$ cat src/rtl/selfcomp_pkg.sv
// Shared types and helpers for the self-composition timing-leak monitor.
package selfcomp_pkg;

    localparam int unsigned MAX_COPIES = 8;
    localparam int unsigned IDX_W      = 3;

    typedef enum logic [1:0] {
        IDLE,
        WAIT,
        SKEW,
        CLOSE
    } state_e;

    // Increment that sticks at max_value instead of wrapping.
    function automatic int unsigned sat_inc(input int unsigned value, input int unsigned max_value);
        return (value >= max_value) ? max_value : value + 32'd1;
    endfunction

endpackage

$ cat src/rtl/selfcomp_first_finder.sv
// Lowest-index priority encoder over the copies completing this cycle.
module selfcomp_first_finder
    import selfcomp_pkg::*;
#(
    parameter int unsigned NUM_COPIES = 2
) (
    input  logic [NUM_COPIES-1:0] req,
    output logic [IDX_W-1:0]      idx_c,
    output logic                  any_c
);

    // Scan downward so the lowest set index is the last one written.
    always_comb begin
        idx_c = '0;
        any_c = 1'b0;
        for (int i = NUM_COPIES - 1; i >= 0; i--) begin
            if (req[i]) begin
                idx_c = IDX_W'(i);
                any_c = 1'b1;
            end
        end
    end

endmodule

$ cat src/rtl/selfcomp_leak_monitor.sv
// Completion-skew and timeout monitor across N identically driven SE copies.
// Define RESULT_CHECK_EN to also compare the copies' results against the first finisher.
module selfcomp_leak_monitor
    import selfcomp_pkg::*;
#(
    parameter int unsigned NUM_COPIES = 2,
    parameter int unsigned DATA_W     = 128,
    parameter int unsigned CNT_W      = 8,
    parameter int unsigned TIMEOUT    = 200
) (
    input  logic                         clock,
    input  logic                         reset,
    input  logic                         issue,
    input  logic [NUM_COPIES-1:0]        copy_valid,
    input  logic [NUM_COPIES*DATA_W-1:0] copy_result,
    output logic                         busy,
    output logic                         done,
    output logic                         timing_leak,
    output logic                         timeout,
    output logic                         all_valid,
    output logic [IDX_W-1:0]             first_copy,
    output logic [CNT_W-1:0]             latency,
    output logic [CNT_W-1:0]             skew,
    output logic                         result_mismatch
);

    localparam int unsigned CNT_MAX = (32'd1 << CNT_W) - 32'd1;

    state_e                state, state_d;
    logic [NUM_COPIES-1:0] seen, seen_d, seen_nx, pending_c;
    logic [CNT_W-1:0]      lat_cnt, lat_cnt_d, skew_cnt, skew_cnt_d;
    logic [CNT_W-1:0]      lat_inc, skew_inc, latency_d, skew_d;
    logic [IDX_W-1:0]      first_copy_d, pend_idx;
    logic                  busy_d, done_d, timing_leak_d, timeout_d, all_valid_d;
    logic                  pend_any, all_seen, expired, close_now, in_txn;

    // Valids only count while a transaction is open and the copy has not finished yet.
    assign in_txn    = (state == WAIT) || (state == SKEW);
    assign pending_c = in_txn ? (copy_valid & ~seen) : '0;

    selfcomp_first_finder #(
        .NUM_COPIES (NUM_COPIES)
    ) u_first_finder (
        .req   (pending_c),
        .idx_c (pend_idx),
        .any_c (pend_any)
    );

    always_comb begin
        state_d       = state;
        seen_d        = seen;
        lat_cnt_d     = lat_cnt;
        skew_cnt_d    = skew_cnt;
        latency_d     = latency;
        skew_d        = skew;
        first_copy_d  = first_copy;
        busy_d        = busy;
        done_d        = 1'b0;
        timing_leak_d = timing_leak;
        timeout_d     = timeout;
        all_valid_d   = all_valid;
        close_now     = 1'b0;
        seen_nx       = seen | pending_c;
        all_seen      = &seen_nx;
        lat_inc       = CNT_W'(sat_inc(32'(lat_cnt), CNT_MAX));
        skew_inc      = CNT_W'(sat_inc(32'(skew_cnt), CNT_MAX));
        expired       = lat_inc >= CNT_W'(TIMEOUT);

        case (state)
            IDLE: begin
                if (issue) begin
                    state_d     = WAIT;
                    seen_d      = '0;
                    lat_cnt_d   = '0;
                    skew_cnt_d  = '0;
                    busy_d      = 1'b1;
                    all_valid_d = 1'b0;
                end
            end
            WAIT: begin
                lat_cnt_d = lat_inc;
                seen_d    = seen_nx;
                if (pend_any) begin
                    latency_d    = lat_inc;
                    first_copy_d = pend_idx;
                    skew_cnt_d   = '0;
                    state_d      = SKEW;
                    if (all_seen || expired) begin
                        close_now = 1'b1;
                        skew_d    = '0;
                    end
                end else if (expired) begin
                    close_now    = 1'b1;
                    latency_d    = '0;
                    first_copy_d = '0;
                    skew_d       = '0;
                end
            end
            SKEW: begin
                lat_cnt_d  = lat_inc;
                skew_cnt_d = skew_inc;
                seen_d     = seen_nx;
                if (all_seen || expired) begin
                    close_now = 1'b1;
                    skew_d    = skew_inc;
                end
            end
            CLOSE: begin
                state_d     = IDLE;
                all_valid_d = 1'b0;
            end
            default: state_d = IDLE;
        endcase

        // Full completion wins over a timeout landing on the same cycle.
        if (close_now) begin
            state_d       = CLOSE;
            busy_d        = 1'b0;
            done_d        = 1'b1;
            all_valid_d   = all_seen;
            timeout_d     = timeout | ~all_seen;
            timing_leak_d = timing_leak | (skew_d != '0) | (~all_seen & (|seen_nx));
        end
    end

    always_ff @(posedge clock or negedge reset) begin
        if (!reset) begin
            state       <= IDLE;
            seen        <= '0;
            lat_cnt     <= '0;
            skew_cnt    <= '0;
            latency     <= '0;
            skew        <= '0;
            first_copy  <= '0;
            busy        <= 1'b0;
            done        <= 1'b0;
            timing_leak <= 1'b0;
            timeout     <= 1'b0;
            all_valid   <= 1'b0;
        end else begin
            state       <= state_d;
            seen        <= seen_d;
            lat_cnt     <= lat_cnt_d;
            skew_cnt    <= skew_cnt_d;
            latency     <= latency_d;
            skew        <= skew_d;
            first_copy  <= first_copy_d;
            busy        <= busy_d;
            done        <= done_d;
            timing_leak <= timing_leak_d;
            timeout     <= timeout_d;
            all_valid   <= all_valid_d;
        end
    end

`ifdef RESULT_CHECK_EN
    logic [DATA_W-1:0] ref_reg, ref_d, first_result_c, cmp_ref_c;
    logic              mismatch_q, mismatch_d;

    // Same-cycle finishers compare against the value being captured, later ones against ref_reg.
    always_comb begin
        first_result_c = '0;
        for (int i = 0; i < NUM_COPIES; i++) begin
            if (pend_idx == IDX_W'(i)) begin
                first_result_c = copy_result[i*DATA_W +: DATA_W];
            end
        end
        cmp_ref_c  = (state == WAIT) ? first_result_c : ref_reg;
        ref_d      = ((state == WAIT) && pend_any) ? first_result_c : ref_reg;
        mismatch_d = mismatch_q;
        for (int i = 0; i < NUM_COPIES; i++) begin
            if (pending_c[i] && (copy_result[i*DATA_W +: DATA_W] != cmp_ref_c)) begin
                mismatch_d = 1'b1;
            end
        end
    end

    always_ff @(posedge clock or negedge reset) begin
        if (!reset) begin
            ref_reg    <= '0;
            mismatch_q <= 1'b0;
        end else begin
            ref_reg    <= ref_d;
            mismatch_q <= mismatch_d;
        end
    end

    assign result_mismatch = mismatch_q;
`else
    logic unused_result;
    assign unused_result   = ^copy_result;
    assign result_mismatch = 1'b0;
`endif

endmodule
$ cat config.mk
export PLATFORM = ihp-sg13g2
export DESIGN_NAME = selfcomp_leak_monitor
export DESIGN_NICKNAME = d
export VERILOG_FILES = /design/src/rtl/selfcomp_pkg.sv /design/src/rtl/selfcomp_first_finder.sv /design/src/rtl/selfcomp_leak_monitor.sv
export SDC_FILE = /design/constraint.sdc
export NUM_CORES = 1
export LEC_CHECK = 0
export CAP_MARGIN = 15
export CORE_MARGIN = 17
export CORE_UTILIZATION = 45
export CTS_BUF_LIST = sg13g2_buf_4 sg13g2_buf_8
export DETAILED_ROUTE_END_ITERATION = 16
export DONT_BUFFER_PORTS = 1
export PLACE_DENSITY = 0.58
export SLEW_MARGIN = 20
export SYNTH_ARGS = -nofsm -noshare
export SYNTH_HDL_FRONTEND = slang
export SYNTH_SLANG_ARGS = --single-unit
$ cat constraint.sdc
create_clock -name clock -period 3.74 [get_ports clock]
set_clock_uncertainty 0.05 [all_clocks]
set_input_delay 0.748 -clock clock [delete_from_list [all_inputs] [get_ports clock]]
set_output_delay 0.748 -clock clock [all_outputs]
set_load 0.01 [all_outputs]
# Word-level counts from Yosys, hierarchy flattened
# Cells that the tools add are included.
[word_totals]
reg_bits = 44
latchBits = 0
mem_bits_rw = 0
mem_bits_ro = 0
output_inout_bits = 25
elab_cells = 89
mem_count = 0
[classes]
addsub = 2
mul = 0
n_div = 0
n_lt_le_gt_ge = 3
n_eq_ne = 7
shifts = 0
n_mux = 37
bitwise = 8
n_reduce_logical = 20
[ops]
columns = ["cell", "n"]
rows = [
  ["$mux 8", 10],
  ["$pmux 8 s2", 2],
  ["$ge 8x8->1 const B", 3],
  ["$pmux 8 s3", 1],
  ["$add 8x1->8 const B", 2],
  ["$mux 1", 13],
  ["$mux 2", 5],
  ["$reduce_and 2->1", 5],
  ["$reduce_bool 2->1", 4],
  ["$reduce_bool 8->1", 1],
  ["$mux 3", 2],
  ["$ne 3x3->1 const B", 2],
  ["$pmux 2 s3", 1],
  ["$reduce_and 3->1", 2],
  ["$reduce_bool 3->1", 2],
  ["$eq 2x2->1 const B", 2],
  ["$ne 2x2->1 const B", 2],
  ["$pmux 1 s2", 2],
  ["$pmux 2 s2", 1],
  ["$reduce_bool 4->1", 1],
  ["$reduce_or 2->1", 2],
  ["$or 1x1->1", 3],
  ["$and 2x2->2", 1],
  ["$eq 2x1->1 const B", 1],
  ["other kinds (6)", 7],
]

# Logic depth before layout (Yosys ltp)
[depth]
ltp_word = 12
mapped_depth = 8
mapped_depth_nobuf = 6

# By module
# A second synthesis with hierarchy kept.
[hier_totals]
hier_cells = 277
hier_area_um2 = 4312.4
[modules_own_cells]
columns = ["module", "instances", "cells_each", "area_per_inst_um2", "seq_area_each_um2"]
rows = [
  ["selfcomp_leak_monitor", 1, 272, 4272.5, 2155.5],
  ["selfcomp_first_finder", 1, 5, 39.9, 0.0],
]

# Worst setup path after synthesis
# Ideal clock, no wire load.
[synth_path]
path_kind = "input port to flip-flop"
startpoint = "input copy_valid[1]"
endpoint = "register all_valid"
setup_time_ns = 0.118
t_arrival_ns = 1.427
t_required_ns = 3.572
slack_ns = 2.145
cell_stages = 6
path_buffers = 1
path_cell_list = "inv_1 a221oi_1 nor2_1 or3_1 buf_4 mux2_1"
[synth_via]
elab_chain_cells = 10
[synth_lines]
columns = ["item", "line", "rtl"]
rows = [
  ["from (decl)", "selfcomp_leak_monitor.sv:14", "input logic [NUM_COPIES-1:0] copy_valid,"],
  ["$and 2x2->2 *", "selfcomp_leak_monitor.sv:39", "assign pending_c = in_txn ? (copy_valid & ~seen) : '0;"],
  ["$mux 2 *", "selfcomp_leak_monitor.sv:39", ""],
  ["$or 2x2->2", "selfcomp_leak_monitor.sv:63", "seen_nx = seen | pending_c;"],
  ["$reduce_and 2->1", "selfcomp_leak_monitor.sv:64", "all_seen = &seen_nx;"],
  ["$logic_or 1x1->1", "selfcomp_leak_monitor.sv:88, selfcomp_leak_monitor.sv:103", ""],
  ["$mux 1", "selfcomp_leak_monitor.sv:88, selfcomp_leak_monitor.sv:103", ""],
  ["$mux 1", "selfcomp_leak_monitor.sv:83", "if (pend_any) begin"],
  ["$pmux 1 s2", "selfcomp_leak_monitor.sv:69", "case (state)"],
  ["$ne 3x3->1 (no source line) or $reduce_bool 3->1 (tied branches)", "--", ""],
  ["$reduce_and 2->1 (no source line)", "--", ""],
  ["to (signal assigned)", "selfcomp_leak_monitor.sv:152", "all_valid <= all_valid_d;"],
  ["to (decl)", "selfcomp_leak_monitor.sv:20", "output logic all_valid,"],
]
# Every way passes the cells marked *; elsewhere a longest branch is shown, timed or not.
# A chain may end at the register's enable or synchronous reset.

# Worst setup path in the final report
[layout_path]
startpoint = "input copy_valid[1]"
endpoint = "register skew[6]"
[layout_via]
elab_chain_cells = 8
[layout_lines]
columns = ["item", "line", "rtl"]
rows = [
  ["$and 2x2->2 *", "selfcomp_leak_monitor.sv:39", ""],
  ["$mux 2 *", "selfcomp_leak_monitor.sv:39", ""],
  ["$or 2x2->2", "selfcomp_leak_monitor.sv:63", ""],
  ["$reduce_and 2->1", "selfcomp_leak_monitor.sv:64", ""],
  ["$logic_or 1x1->1", "selfcomp_leak_monitor.sv:88, selfcomp_leak_monitor.sv:103", ""],
  ["$mux 8", "selfcomp_leak_monitor.sv:88", "if (all_seen || expired) begin"],
  ["$mux 8", "selfcomp_leak_monitor.sv:83", ""],
  ["$pmux 8 s2 *", "selfcomp_leak_monitor.sv:69", ""],
  ["via skew_d[6]", "selfcomp_leak_monitor.sv:32", "logic [CNT_W-1:0] lat_inc, skew_inc, latency_d, skew_d;"],
  ["to (signal assigned)", "selfcomp_leak_monitor.sv:146", "skew <= skew_d;"],
  ["to (decl)", "selfcomp_leak_monitor.sv:23", "output logic [CNT_W-1:0] skew,"],
]
# The timed path passes the listed nets; every way through them passes the cells marked *.

==> results_dict.tcl <==
set metrics [dict create \
    status "complete, no violations" \
    cts_buffers 9 \
    clk_pin_slew_ns 0.04 \
    route.vias.total 1878 \
    worst_slew_pin_slew_ns 0.341 \
    core_area_sq_mm 0.00867 \
    reg2reg_depth 7 \
    die_w_um 130 \
    taps 0 \
    drv_slew 0 \
    syn_inst 275 \
    grt_pass1_wl_um 11700 \
    hpwl_um 5150 \
    slew_headroom_pct 86.4 \
    startpoint "copy_valid[1]" \
    hold_violations 0 \
    r2r_setup_slack_ns 2.14 \
    clk_latency_ns 0.23 \
    ys_seq_area_share_pct 49.7 \
    wire_per_inst_um 25.2 \
    instances_no_fill 288 \
    ant_nets 0 \
    drt_wl_total_um 7260 \
    ctsHoldBuffers 0 \
    grt_pass1_vias 1908 \
    drv_fanout 0 \
    dieArea_sq_mm 0.0169 \
    metal4_wirelength_um 120 \
    vdd_drop_max_v 0.00241 \
    ys_ff_latch 42 \
    clock-sinks 42 \
    rows 24 \
    grt_max_degree 43 \
    critPathCaptureType "register" \
    drc 0 \
    power.leakage_nw 288 \
    fp.dieH_um 130 \
    wl_metal2_um 3200 \
    drt-vias-per-instance 6.52 \
    synth_area_sq_mm 0.00414 \
    antenna_cells 0 \
    setup_violations 0 \
    htreeDepth 3 \
    overflow 0 \
    r2r_end "skew[6]" \
    crit_type "primary input to register" \
    start_util_pct 47.8 \
    cp_top_family "simple AND/OR/NAND/NOR gates" \
    cp_slowest_cell "a221oi_1" \
    ioPinCount 286 \
    holdCritPathClass "register to register" \
    rsz0062_at_grt "no" \
    yosysUniqueCellTypes 27 \
    cts_buffer_depth 2 \
    final_nets 545 \
    placed_cells 273 \
    gp_congestion 0.479 \
    path_buf_inv 3 \
    max_cap_violations 0 \
    drive_gt1_share_pct 3.47 \
    holdWs_ns 0.261 \
    grt.total_usage_pct 6.11 \
    synth_area_per_cell_sq_um 15.1 \
    pre_cts_ws_ns 1.83 \
    post-route-min-period_ns 1.67 \
    cp.depth 7 \
    cp.required_ns 3.80 \
    antenna_found_initial 0 \
    area_growth_pct 3.20 \
    crit_end "skew[6]" \
    post-route-period-util_pct 44.7 \
    postCtsSetupRepairBufs 0 \
    firstDrtPassIters 4 \
    r2r_start "state[1]" \
    crit_path_max_fanout 8 \
    yosys_warnings 1 \
    fin_ws_ns 2.07 \
    cts-resized-gates 0 \
    slowest_delay_ns 0.27 \
    wl_metal3_um 3930 \
    tritoncts "done" \
    cts_root_buf "buf_4" \
    fmax_ghz 0.598 \
    power_density_mw_per_mm2 321 \
    io_buffer_count 0 \
    arrival_ns 1.73 \
    drtIter0Drc 105 \
    cp-start-kind "primary input" \
    final.setup.tns_ns 0 \
    crit_chain "inv_1 -> a221oi_1 -> nor2_1 -> or3_1 -> inv_4 -> buf_1 -> o21ai_1" \
]
-- metrics by stage --
stage	util, %	instance area [sq um]	total power (W)
global placement	47.4	4110	0.00118
detailed placement	47.4	4110	0.00118
CTS	49.3	4270	0.00138
floorplan	-	4150	0.00109
finish	49.3	4270	0.00137
global route	49.3	4270	0.00146
-- kinds of logic after synthesis --
kind of cell,Yosys count,share of synthesized area (%)
buf+inv,36,5.92
flops,42,49.7
compound gates,81,19.7
mux,2,0.876
simple gates,110,22.6
xor+xnor,3,1.05
other cells,1,0.175
-- flip-flops by register name, indices dropped and copies added, names as in the netlist --
name and cells:
skew 8, busy 1, timing_leak 1, done 1, all_valid 1, state 2, lat_cnt 8, timeout 1
seen 2, first_copy 1, skew_cnt 8, latency 8
-- report_power, final --
part	internal, W	switching (W)
sequential	0.000759	0.0000829
clock	0.0000934	0.000110
combinational	0.000126	0.000199
total	0.000979	0.000392
-- worst min-delay path by stage --
stage	startpoint	slack, ns	end	depth (start not counted)
2_1_floorplan	timeout	0.23	timeout	2
3_3_place_gp	skew_cnt[6]	0.25	skew_cnt[6]	1
3_5_place_dp	skew_cnt[6]	0.25	skew_cnt[6]	1
4_1_cts	skew_cnt[6]	0.26	skew_cnt[6]	1
5_1_grt	skew_cnt[6]	0.28	skew_cnt[6]	1
6_report	skew_cnt[6]	0.26	skew_cnt[6]	1
-- Yosys cell counts --
| library cell | n | area share [%] |
|---|---|---|
| o21ai_1 | 30 | 6.6 |
| buf_2 | 1 | 0.22 |
| nor2b_1 | 6 | 1.3 |
| nand2b_1 | 8 | 1.8 |
| nand2_1 | 34 | 6.0 |
| inv_1 | 20 | 2.6 |
| and2_1 | 6 | 1.3 |
| inv_4 | 1 | 0.26 |
| a21o_1 | 10 | 3.1 |
| mux2_1 | 2 | 0.88 |
| a221oi_1 | 6 | 2.1 |
| nand3_1 | 13 | 2.8 |
| or2_1 | 3 | 0.66 |
| or3_1 | 1 | 0.31 |
| xnor2_1 | 3 | 1.1 |
| a22oi_1 | 6 | 1.6 |
| nor2_1 | 18 | 3.2 |
| and4_1 | 3 | 1.1 |
| tielo | 1 | 0.18 |
| buf_1 | 12 | 2.1 |
| dfrbpq_1 | 42 | 50 |
| nor4_1 | 2 | 0.53 |
| and3_1 | 1 | 0.31 |
| nor3_1 | 12 | 2.6 |
| a21oi_1 | 29 | 6.4 |
| buf_4 | 2 | 0.70 |
| nand4_1 | 3 | 0.79 |
-- per-layer routing --
metal   global-route usage, %  vias up  part of all wire, %
Metal4                 0.0551        0                  1.7
Metal2                   12.7      856                   44
Metal5                      0        -                    0
Metal3                   11.7       18                   54
Metal1                      -     1004                    -
-- cell usage in the layout (no fill, tap or decap), drive strengths merged --
cell	instances
inv	27
or3	1
a221oi	6
nor2b	6
nor2	18
a22oi	6
nand3	13
nand2b	8
nor3	12
nand4	3
buf	20
a21oi	29
and2	6
mux2	2
o21ai	30
and4	3
a21o	10
nor4	2
nand2	34
or2	3
and3	1
dfrbpq	42
xnor2	3
tielo	3
-- layout make-up --
class / count / area (sq um)
timing repair buffer: 11 / 79.8
clock inverter: 6 / 32.7
inverter: 21 / 120
tie: 3 / 21.8
clock buffer: 9 / 131
multi-input combinational: 196 / 1830
sequential: 42 / 2060
fill: 524 / 4390
Note: power is estimated with default switching activity, not from simulation.
